## src/rtl/piso_serializer_if.sv

```systemverilog
// rtl/piso_serializer_if.sv - load/serial bus bundle for piso_serializer
//
// Groups every signal of the serializer except clk and reset.
//   d          : parallel word offered by the source (WIDTH bits)
//   load_valid : source has a word on d
//   load_ready : serializer can accept a word this cycle
//   lsb_first  : shift order for the word being loaded (1 = LSB first)
//   shift_en   : advance the serial stream this cycle
//   sout       : registered serial data bit
//   sout_valid : sout carries a frame bit
//   last       : sout is the final bit of the frame
//   busy       : a frame is in progress
//
// Modports:
//   master : the side that feeds words and paces the link
//   slave  : the serializer itself

interface piso_serializer_if #(
    parameter int WIDTH = 8
);
    logic [WIDTH-1:0] d;
    logic             load_valid;
    logic             load_ready;
    logic             lsb_first;
    logic             shift_en;
    logic             sout;
    logic             sout_valid;
    logic             last;
    logic             busy;

    modport master (
        output d,
        output load_valid,
        output lsb_first,
        output shift_en,
        input  load_ready,
        input  sout,
        input  sout_valid,
        input  last,
        input  busy
    );

    modport slave (
        input  d,
        input  load_valid,
        input  lsb_first,
        input  shift_en,
        output load_ready,
        output sout,
        output sout_valid,
        output last,
        output busy
    );
endinterface

```

## src/rtl/piso_serializer.sv

```systemverilog
// rtl/piso_serializer.sv - parametrised parallel-in/serial-out shift register
//
// Accepts a WIDTH-bit word over a valid/ready handshake and shifts it out one
// bit per enabled clock, MSB-first or LSB-first, flagging the final bit and
// allowing back-to-back frames with no idle gap.
//
// Ports:
//   clk    : rising-edge clock
//   reset  : asynchronous active-low reset, clears all state immediately
//   bus    : piso_serializer_if.slave (d, load_valid, load_ready, lsb_first,
//            shift_en, sout, sout_valid, last, busy)
//
// Parameters:
//   WIDTH             : data word width, 2..32
//   LSB_FIRST_DEFAULT : 1 forces LSB-first regardless of bus.lsb_first
//
// Build option:
//   PISO_PARITY_EN : when defined, an even-parity bit (XOR of the data bits)
//                    follows the last data bit and carries the last flag.

module piso_serializer #(
    parameter int WIDTH             = 8,
    parameter bit LSB_FIRST_DEFAULT = 1'b0
) (
    input  logic                  clk,
    input  logic                  reset,
    piso_serializer_if.slave      bus
);

`ifdef PISO_PARITY_EN
    localparam int FRAME_LEN = WIDTH + 1;
`else
    localparam int FRAME_LEN = WIDTH;
`endif

    localparam int CW = (FRAME_LEN > 1) ? $clog2(FRAME_LEN) : 1;
    localparam logic [CW-1:0] LAST_IDX = CW'(FRAME_LEN - 1);

    typedef enum logic {
        IDLE  = 1'b0,
        SHIFT = 1'b1
    } state_t;

    state_t               state;
    state_t               state_n;

    // The frame is stored already in transmit order: bit 0 of shreg is the
    // bit currently on sout, so shifting right exposes the next one. The
    // order choice is therefore captured in the layout at acceptance time
    // and needs no separate register.
    logic [FRAME_LEN-1:0] shreg;
    logic [FRAME_LEN-1:0] shreg_n;
    logic [CW-1:0]        cnt;
    logic [CW-1:0]        cnt_n;

    logic                 at_last;
    logic                 ready_c;
    logic                 accept;
    logic                 order_lsb;

    // Rearranges the incoming word so that the first bit to be transmitted
    // lands at index 0, and appends parity above the data when enabled.
    function automatic logic [FRAME_LEN-1:0] build_frame(
        input logic [WIDTH-1:0] w,
        input logic             lsb
    );
        logic [WIDTH-1:0] ordered;
        for (int i = 0; i < WIDTH; i++) begin
            ordered[i] = lsb ? w[i] : w[WIDTH-1-i];
        end
`ifdef PISO_PARITY_EN
        return {^w, ordered};
`else
        return ordered;
`endif
    endfunction

    assign at_last   = (state == SHIFT) && (cnt == LAST_IDX);
    assign order_lsb = bus.lsb_first | LSB_FIRST_DEFAULT;

    // Ready is combinational on shift_en so a new word can slip in on the
    // very edge that retires the final bit, giving gapless frames.
    assign ready_c = (state == IDLE) | (at_last & bus.shift_en);
    assign accept  = bus.load_valid & ready_c;

    always_ff @(posedge clk or negedge reset) begin
        if (!reset) begin
            state <= IDLE;
        end else begin
            state <= state_n;
        end
    end

    always_comb begin
        state_n = state;
        shreg_n = shreg;
        cnt_n   = cnt;

        // Acceptance wins over shift_en: a word is taken even on a stalled
        // cycle and its first bit then waits on sout.
        if (accept) begin
            state_n = SHIFT;
            shreg_n = build_frame(bus.d, order_lsb);
            cnt_n   = '0;
        end else if (state == SHIFT && bus.shift_en) begin
            if (at_last) begin
                // Clearing shreg keeps sout at 0 while idle.
                state_n = IDLE;
                shreg_n = '0;
                cnt_n   = '0;
            end else begin
                shreg_n = shreg >> 1;
                cnt_n   = cnt + 1'b1;
            end
        end
    end

    always_ff @(posedge clk or negedge reset) begin
        if (!reset) begin
            shreg <= '0;
            cnt   <= '0;
        end else begin
            shreg <= shreg_n;
            cnt   <= cnt_n;
        end
    end

    assign bus.load_ready = ready_c;
    assign bus.sout       = shreg[0];
    assign bus.sout_valid = (state == SHIFT);
    assign bus.busy       = (state == SHIFT);
    assign bus.last       = at_last;

endmodule

```

## src/flat_wrapper.sv

```systemverilog
// flat-port wrapper written by rule: the top's interface ports become plain ports
module piso_serializer_flat 
#(
    parameter int WIDTH             = 8,
    parameter bit LSB_FIRST_DEFAULT = 1'b0
)
  (clk, reset, bus_d, bus_load_valid, bus_lsb_first, bus_shift_en, bus_load_ready, bus_sout, bus_sout_valid, bus_last, bus_busy);
  piso_serializer_if #(.WIDTH(WIDTH)) bus_i ();
  input  logic clk;
  input  logic reset;
  input wire logic [$bits(bus_i.d)-1:0] bus_d;
  input wire logic [$bits(bus_i.load_valid)-1:0] bus_load_valid;
  input wire logic [$bits(bus_i.lsb_first)-1:0] bus_lsb_first;
  input wire logic [$bits(bus_i.shift_en)-1:0] bus_shift_en;
  output wire logic [$bits(bus_i.load_ready)-1:0] bus_load_ready;
  output wire logic [$bits(bus_i.sout)-1:0] bus_sout;
  output wire logic [$bits(bus_i.sout_valid)-1:0] bus_sout_valid;
  output wire logic [$bits(bus_i.last)-1:0] bus_last;
  output wire logic [$bits(bus_i.busy)-1:0] bus_busy;
  assign bus_i.d = bus_d;
  assign bus_i.load_valid = bus_load_valid;
  assign bus_i.lsb_first = bus_lsb_first;
  assign bus_i.shift_en = bus_shift_en;
  assign bus_load_ready = bus_i.load_ready;
  assign bus_sout = bus_i.sout;
  assign bus_sout_valid = bus_i.sout_valid;
  assign bus_last = bus_i.last;
  assign bus_busy = bus_i.busy;
  piso_serializer #(.WIDTH(WIDTH), .LSB_FIRST_DEFAULT(LSB_FIRST_DEFAULT)) u_core (.clk(clk), .reset(reset), .bus(bus_i));
endmodule
```

## config.mk

```make
export PLATFORM = asap7
export DESIGN_NAME = piso_serializer_flat
export DESIGN_NICKNAME = d
export VERILOG_FILES = /design/src/rtl/piso_serializer_if.sv /design/src/rtl/piso_serializer.sv /design/src/flat_wrapper.sv
export SDC_FILE = /design/constraint.sdc
export NUM_CORES = 1
export LEC_CHECK = 0
export BUFFER_PORTS_ARGS = -buffer_cell BUFx2_ASAP7_75t_R
export CORE_MARGIN = 1.5
export CORE_UTILIZATION = 50
export CORNER = BC
export DETAILED_ROUTE_END_ITERATION = 10
export GPL_TIMING_DRIVEN = 0
export PLACE_DENSITY = 0.86
export SKIP_CTS_REPAIR_TIMING = 1
export SLEW_MARGIN = 30
export SYNTH_ARGS = -nofsm -noshare
export SYNTH_HDL_FRONTEND = slang
export SYNTH_SLANG_ARGS = --single-unit
```

## constraint.sdc

```tcl
# times in ps, capacitances in fF
create_clock -name clk -period 216 [get_ports clk]
set_input_delay 10.8 -clock clk [delete_from_list [all_inputs] [get_ports clk]]
set_output_delay 10.8 -clock clk [all_outputs]
set_load 2 [all_outputs]
```

==> results of run 1 <==
-- state kept, by name (all words and copies together) (netlist names) --
register	cells
u_core.bus.busy	1
u_core.cnt	3
u_core.shreg	8
-- layer usage --
layer	vias up	wire, um
M7	-	0
M3	42	98
M5	0	8
M2	455	72
M1	347	-
M4	8	23
M6	0	0
-- kinds of logic (layout without fill, tap and decap cells) --
family                 count (synthesis)  in the layout  synth area share (%)
other                                  1             12                 0.382
AO/OA/AOI/OAI                         30             30                  29.9
buffers and inverters                 14             36                  7.89
flip-flops                            12             12                  39.7
AND/OR/NAND/NOR                       27             27                  22.1
-- final cells by class --
cell class / instances / area [um2]
multi-input cells: 57 / 5.96
flip-flops and latches: 12 / 4.55
plain buffers: 4 / 0.408
well taps: 34 / 0.991
fillers: 135 / 7.28
repair buffers: 19 / 1.39
clock buffers: 3 / 0.219
tie cells: 12 / 0.525
inverters: 10 / 0.496
-- tightest hold or removal path: stages --
cell and delay, ps:
BUFx2 10, BUFx2 11, BUFx2 24
-- power groups by stage --
stage,registers (W),clock network [W],logic [W]
floorplan,0.000159,0,0.000121
global placement,0.000163,0,0.000144
detailed placement,0.000164,0,0.000146
CTS,0.000161,0.0000444,0.000147
global route,0.000164,0.0000475,0.000155
finish,0.000161,0.0000445,0.000147
-- stage by stage --
step                      setup slack [ps]  hold slack, ps
after floorplan                       63.1           -6.10
after global placement                55.7            15.5
after detailed placement              55.1            15.4
after CTS                             38.2           -17.7
after global routing                  31.4            5.92
final                                 38.1            4.17
-- cells in the final DEF, fill, tap and decap left out --
cell type	Yosys	layout
INVx2	2	2
AND2x2	9	9
OR5x1	1	1
AND3x1	1	1
TIEHIx1	1	12
NOR2x1	1	1
BUFx6f	1	1
AO21x1	5	5
OAI21x1	1	1
OR2x2	1	1
OR4x1	1	1
AOI21x1	7	7
AND4x1	1	1
OA21x2	9	9
OR3x1	9	9
INVx3	1	1
BUFx4f	1	1
INVx1	7	7
AOI22x1	7	7
DFFASRHQNx1	12	12
NAND2x1	1	1
AO32x1	1	1
BUFx2	2	24
NAND2x2	2	2
-- worst paths after layout --
path	from	endpoint	slack (ps)
worst min register to register	u_core.shreg[5]	u_core.shreg[5]	39
worst max-delay path	u_core.cnt[0]	bus_load_ready	38
worst max register to register	u_core.cnt[0]	u_core.shreg[0]	51
worst min-delay path	reset	u_core.shreg[4]	4
min in group clk	bus_shift_en	u_core.cnt[0]	7
max in group asynchronous	reset	u_core.shreg[6]	201
==> impl_metrics.ini, run 1 <==
[yosys]
yosys_most_used_dff = DFFASRHQNx1
yosysMostFrequentCell = DFFASRHQNx1
async_reset_ff_share_pct = 100
synth_seq_cells = 12
seq_area_frac_synth_pct = 39.7
syn_area_per_cell_um2 = 0.136
yosysWarnings = 1
synthTopCellsByCount = DFFASRHQNx1, AND2x2, OA21x2, OR3x1
syn-cell-area_um2 = 11.5
yosysTopAreaCell = DFFASRHQNx1
ys_top_cells_by_area = DFFASRHQNx1, AOI22x1, OA21x2
synth.distinct_cells = 24
synth_cells = 84
synth_top_area_share_pct = 39.7

[clock_network]
cts_buffers = 3
cts_max_path_buffers = 2
cts_root_buffer = BUFx2
insertion_delay_ps = 29
tritoncts = done
clock_sinks = 12
clkTransAtPathRegs_ps = 15
htreeDepth = 1

[power_and_ir_drop]
p_switching_w = 0.000131
finalPower_w = 0.000353
pwr_density_cell_nw_per_um2 = 24300
p_comb_share_pct = 41.7
leakagePower_nw = 7.37
power_frac_seq_pct = 45.7
internal-power_w = 0.000223
ir_drop_mv = 8.23
p_sw_share_pct = 37.0
p_clk_share_pct = 12.6

[grt]
grt.m2_usage_pct = 9.48
grt_pass1_vias = 818
grt-busiest-layer = M2
grt_pass1_wl_um = 361
grtUsageTotal_pct = 4.61
grtUsagem4_pct = 2.57
grt_max_degree = 13
grt.m3_usage_pct = 8.86
grt_overflow = 0

[placed_design]
placed_area_um2 = 14.1
gp_congestion = 0.501
place_hpwl_um = 174
port_buffers = 16
placedCellCount = 145

[timing]
period_share_pct = 82.4
relSlewSlack_pct = 85.9
finalCriticalPeriod_ps = 178
rsz0062_at_grt = false
tightestPinTransition_ps = 45.2
fmax_mhz = 5620
slew_violations = 0
hold_viol_final = 0
setup_viol = 0
tns_ps = 0
skew_ps = 1.59

[routing]
routed_wl_um = 203
drt_first_pass_iters = 3
viasPerCell = 5.64
wl_per_cell_um = 1.34
via_count = 852
drc = 0
drtAntennaViolNets = 0
drt_iter0_markers = 25

[critical_path]
worst-path-stages = 4
cp_data_required_time_ps = 205
end_kind = primary output
ff2ff_path_depth = 4
path_cells = OR3x1 -> OA21x2 -> INVx2 -> BUFx2
arrival_ps = 167
worstPathMaxFanout = 9
cpPeakStageDelay_ps = 59
critical_path.top_delay_family = flip-flops
start_kind = flip-flop
path_buf_inv = 2
crit_type = flip-flop to primary output
cp_slowest_cell = DFFASRHQNx1

[layout]
final_core_util_pct = 66.6
fin_area_um2 = 14.5
area_growth_pct = 26.8
drive_above_1_share_pct = 42.7
diodes = 0
fin_cells = 151
nets = 132

[die]
start_util_pct = 52.5
chipHeight_um = 7.79
die_area_um2 = 60.6
core_area_um2 = 21.8
rows = 17
io_pins = 18
die_w_um = 7.79

[status]
status = completed

[job]
drv_cap = 0

[hold_path]
hold_path_class = input port to async pin
Power figures use the tool's default switching activity.
==> inputs of run 2 (changes only) <==
- ABC_AREA: unset -> 1
- PLACE_DENSITY: 0.86 -> 0.87
- clock period: 216 -> 140 ps (I/O delays scaled with it)
==> impl_metrics.ini, run 2 <==
[timing]
slew_violations = 0
finalCriticalPeriod_ps = 166
tns_ps = -301
hold_viol_final = 6
skew_ps = 2.14
relSlewSlack_pct = 85.2
fin_hold_ws_ps = -0.735
setup_ws_ps = -26.4
period_share_pct = 119
rsz0062_at_grt = true
tightestPinTransition_ps = 47.3
setup_viol = 13
fmax_mhz = 6010

[grt]
grt_max_degree = 13
grtUsageTotal_pct = 4.56
grt_pass1_vias = 924
grt_overflow = 0
grt_pass1_wl_um = 409

[yosys]
synth_cells = 101
synth.distinct_cells = 23
synth_top_area_share_pct = 32.9
synth_compound_area_share_pct = 26.7
seq_area_frac_synth_pct = 32.9
async_reset_ff_share_pct = 100
syn-cell-area_um2 = 13.8
synthTopCellsByCount = OAI21x1, DFFASRHQNx1, AO21x1, INVx1
synth-simple-area-share_pct = 30.1
yosysMostFrequentCell = OAI21x1
yosysTopAreaCell = DFFASRHQNx1
synth_comb_area_leader = simple AND/OR/NAND/NOR gates
syn_area_per_cell_um2 = 0.137
synthAdderAreaFrac_pct = 0
synth_seq_cells = 12
synth-xor-area-share_pct = 0
yosysWarnings = 1
yosys_most_used_dff = DFFASRHQNx1
ys_top_cells_by_area = DFFASRHQNx1, OAI21x1, NOR3x1

[power_and_ir_drop]
finalPower_w = 0.000898
p_comb_share_pct = 61.6
leakagePower_nw = 11.7
p_sw_share_pct = 40.4
internal-power_w = 0.000535
pwr_density_cell_nw_per_um2 = 45600
power_frac_seq_pct = 26.6
ir_drop_mv = 15.6
p_clk_share_pct = 11.9
p_switching_w = 0.000362

[status]
violations = hold timing, setup timing
status = finished, violations left

[routing]
drt_first_pass_iters = 2
drc = 0
via_count = 1037
wl_per_cell_um = 1.43
drt_iter0_markers = 10
routed_wl_um = 277
drtAntennaViolNets = 0
viasPerCell = 5.35

[critical_path]
end_kind = flip-flop
path_cells = NOR2x2 -> BUFx6f -> NAND3x2 -> AOI21x1 -> BUFx6f -> OAI21x1 -> OAI21x1
cpPeakStageDelay_ps = 59
arrival_ps = 183
worstPathMaxFanout = 8
ff2ff_setup_slack_ps = -26
crit_type = flip-flop to flip-flop
ff2ff_path_depth = 7
cp_data_required_time_ps = 157
start_kind = flip-flop
cp_slowest_cell = DFFASRHQNx1

[job]
drv_cap = 0

[die]
start_util_pct = 51.4
io_pins = 18
die_area_um2 = 68.2
rows = 19
chipHeight_um = 8.26
die_w_um = 8.26
core_area_um2 = 26.9

[hold_path]
hold_path_class = input port to async pin

[placed_design]
gp_congestion = 0.519
port_buffers = 16
place_hpwl_um = 197
placed_area_um2 = 16.7
post-place-ws_ps = -26.9

[clock_network]
clock_sinks = 12
cts_max_path_buffers = 2
clkTransAtPathRegs_ps = 18
htreeDepth = 1
cts_buffers = 3
insertion_delay_ps = 31
tritoncts = done
cts_root_buffer = BUFx2

[layout]
fin_area_um2 = 19.7
area_growth_pct = 42.4
drive_above_1_share_pct = 47.4
nets = 170
final_common_cell = BUFx2
regMostFlops = u_core.shreg
largest_reg_flops = 8
n_fill_cell = 125
final_cell_mix = BUFx2, OAI21x1, BUFx3
diodes = 0
==> run 2: per-layer routing <==
layer / wire (um) / track usage (%) / vias up
M3: 136 / 8.61 / 52
M5: 8 / 2.15 / 0
M6: 0 / 0 / 0
M4: 28 / 2.12 / 10
M7: 0 / 0 / -
M1: - / - / 427
M2: 103 / 9.51 / 548
==> run 2: path summary, 6_finish.rpt <==
kind | start | end
max | u_core.cnt[0] | u_core.shreg[4]
min | reset | u_core.shreg[6]
max reg2reg | u_core.cnt[0] | u_core.shreg[4]
min reg2reg | u_core.shreg[0] | u_core.shreg[0]
max in group asynchronous | reset | u_core.shreg[1]
min in group clk | bus_d[0] | u_core.shreg[7]
==> run 2: power by group through the flow <==
stage	Clock (W)	Combinational (W)	Sequential [W]
4_1_cts	0.000107	0.000379	0.000241
3_5_place_dp	0	0.000379	0.000244
6_report	0.000107	0.000553	0.000239
2_1_floorplan	0	0.000325	0.000239
5_1_grt	0.000113	0.000574	0.000241
3_3_place_gp	0	0.000372	0.000242
==> run 2: worst max-delay path, delay by kind of cell (launching register included) <==
kind | cells | cell delay, ps
DFF | 1 | 59
buffers and inverters | 2 | 36
AOI/OAI and AO/OA | 3 | 28
and+or+nand+nor | 2 | 26
==> run 2: metrics by stage <==
step	util, %	hold WS, ps	instances
final	73.3	-0.735	194
after global routing	73.3	0.0138	194
after global placement	62.1	11.5	166
after CTS	63.6	-22.9	170
after detailed placement	62.1	11.3	166
after floorplan	-	-9.90	112
==> run 2: cells by family after synthesis <==
group / after synthesis
buffers and inverters: 18
other: 1
AOI/OAI and AO/OA: 33
DFF: 12
and+or+nand+nor: 37
==> run 2: layout make-up <==
class | instances | area, um2 | area share, %
Tap cell | 38 | 1.11 | 5.63
Sequential cell | 12 | 4.55 | 23.1
Inverter | 12 | 0.627 | 3.19
Timing Repair Buffer | 40 | 3.51 | 17.9
Buffer | 6 | 0.846 | 4.30
Multi-Input combinational cell | 70 | 8.12 | 41.3
Clock buffer | 4 | 0.394 | 2.00
Tie cell | 12 | 0.525 | 2.67
==> inputs of run 3 (changes only) <==
- GPL_TIMING_DRIVEN: 0 -> unset
- HOLD_SLACK_MARGIN: unset -> 2.0
==> impl_metrics.ini, run 3 (same netlist as run 2, synthesis figures left out) <==
[status]
status = finished, violations left
violations = setup timing

[layout]
area_growth_pct = 39.8
largest_reg_flops = 8
nets = 165
final_common_cell = BUFx2
regMostFlops = u_core.shreg
diodes = 0
final_cell_mix = BUFx2, OAI21x1, BUFx3
fin_cells = 188
fin_area_um2 = 19.3
final_core_util_pct = 71.9
n_fill_cell = 143
drive_above_1_share_pct = 46.0

[timing]
fmax_mhz = 6030
relSlewSlack_pct = 86.6
rsz0062_at_grt = true
slew_violations = 0
finalCriticalPeriod_ps = 166
setup_viol = 13
period_share_pct = 119
setup_ws_ps = -26.0
hold_viol_final = 0
skew_ps = 1.99
tns_ps = -320
tightestPinTransition_ps = 43.0

[grt]
grt_pass1_vias = 982
grt_max_degree = 18
grt_pass1_wl_um = 428
grtUsageTotal_pct = 4.82
grt_overflow = 0

[routing]
via_count = 1041
wl_per_cell_um = 1.49
drc = 0
viasPerCell = 5.54
drt_iter0_markers = 11
drtAntennaViolNets = 0
routed_wl_um = 280
drt_first_pass_iters = 3

[die]
chipHeight_um = 8.26
core_area_um2 = 26.9
rows = 19
die_w_um = 8.26
die_area_um2 = 68.2
io_pins = 18
start_util_pct = 51.4

[power_and_ir_drop]
p_comb_share_pct = 62.8
p_switching_w = 0.000353
power_frac_seq_pct = 28.6
p_clk_share_pct = 8.5
internal-power_w = 0.000467
leakagePower_nw = 11.1
ir_drop_mv = 14.8
p_sw_share_pct = 43.0
pwr_density_cell_nw_per_um2 = 42500
finalPower_w = 0.000820

[clock_network]
cts_buffers = 3
cts_root_buffer = BUFx2
insertion_delay_ps = 30
clkTransAtPathRegs_ps = 16
clock_sinks = 12
tritoncts = done
cts_max_path_buffers = 2
htreeDepth = 1

[critical_path]
reg2reg_to = u_core.shreg[2]
cp_data_required_time_ps = 156
regToRegStartpoint = u_core.bus.busy
crit_type = flip-flop to flip-flop
end_kind = flip-flop
ff2ff_path_depth = 6
ff2ff_setup_slack_ps = -26
start_kind = flip-flop
worstPathMaxFanout = 9
arrival_ps = 182

[job]
drv_cap = 0

[hold_path]
hold_path_class = input port to flip-flop
worstHoldStart = bus_load_valid
hold_depth = 3
hold_end = u_core.bus.busy

[placed_design]
placed_area_um2 = 17.3
port_buffers = 17
gp_congestion = 0.500
placedCellCount = 174
place_hpwl_um = 209
[run 3: cell type report]
class                      instances  area [um2]  area share (%)
timing repair buffer              41        3.81            19.7
inverter                          12       0.627            3.25
sequential                        12        4.55            23.5
tap                               38        1.11            5.74
clock buffer                       3       0.219            1.13
tie                               12       0.525            2.72
multi-input combinational         70        8.49            43.9
[run 3: per-stage QoR]
stage          worst slack (ps)  hold WS, ps
2_1_floorplan             -22.9        -9.90
3_3_place_gp              -20.3         11.5
3_5_place_dp              -22.8         11.5
4_1_cts                   -34.5        -21.8
5_1_grt                   -30.4         4.16
6_report                  -26.0         5.20
[run 3: metal layers]
layer  GRT usage [%]  wire [um]
M7                 0          0
M6                 0          0
M5              2.03         10
M4              2.24         27
M3              9.94        147
M2              9.29         94
[run 3: critical path: stages, from the launching register on]
cell,delay [ps]
DFFASRHQNx1,58
INVx6,8
AND2x4,14
AO21x1,21
BUFx6f,18
OR2x4,24
OAI21x1,6
[run 3: worst max path at each step]
stage / start / end / slack (ps) / cells past startpoint
after floorplan: u_core.bus.busy / u_core.shreg[6] / -23 / 8
after detailed placement: u_core.bus.busy / u_core.shreg[3] / -23 / 6
final: u_core.bus.busy / u_core.shreg[2] / -26 / 6
after CTS: u_core.bus.busy / bus_load_ready / -34 / 5
after global routing: u_core.bus.busy / bus_load_ready / -30 / 5
after global placement: u_core.bus.busy / u_core.cnt[0] / -20 / 7
[run 3: power groups by stage]
| stage | Sequential [W] | Combinational (W) | Clock, W |
|---|---|---|---|
| 4_1_cts | 0.000237 | 0.000440 | 0.0000695 |
| 3_5_place_dp | 0.000239 | 0.000439 | 0 |
| 2_1_floorplan | 0.000239 | 0.000325 | 0 |
| 5_1_grt | 0.000237 | 0.000537 | 0.0000744 |
| 6_report | 0.000235 | 0.000515 | 0.0000700 |
| 3_3_place_gp | 0.000238 | 0.000431 | 0 |
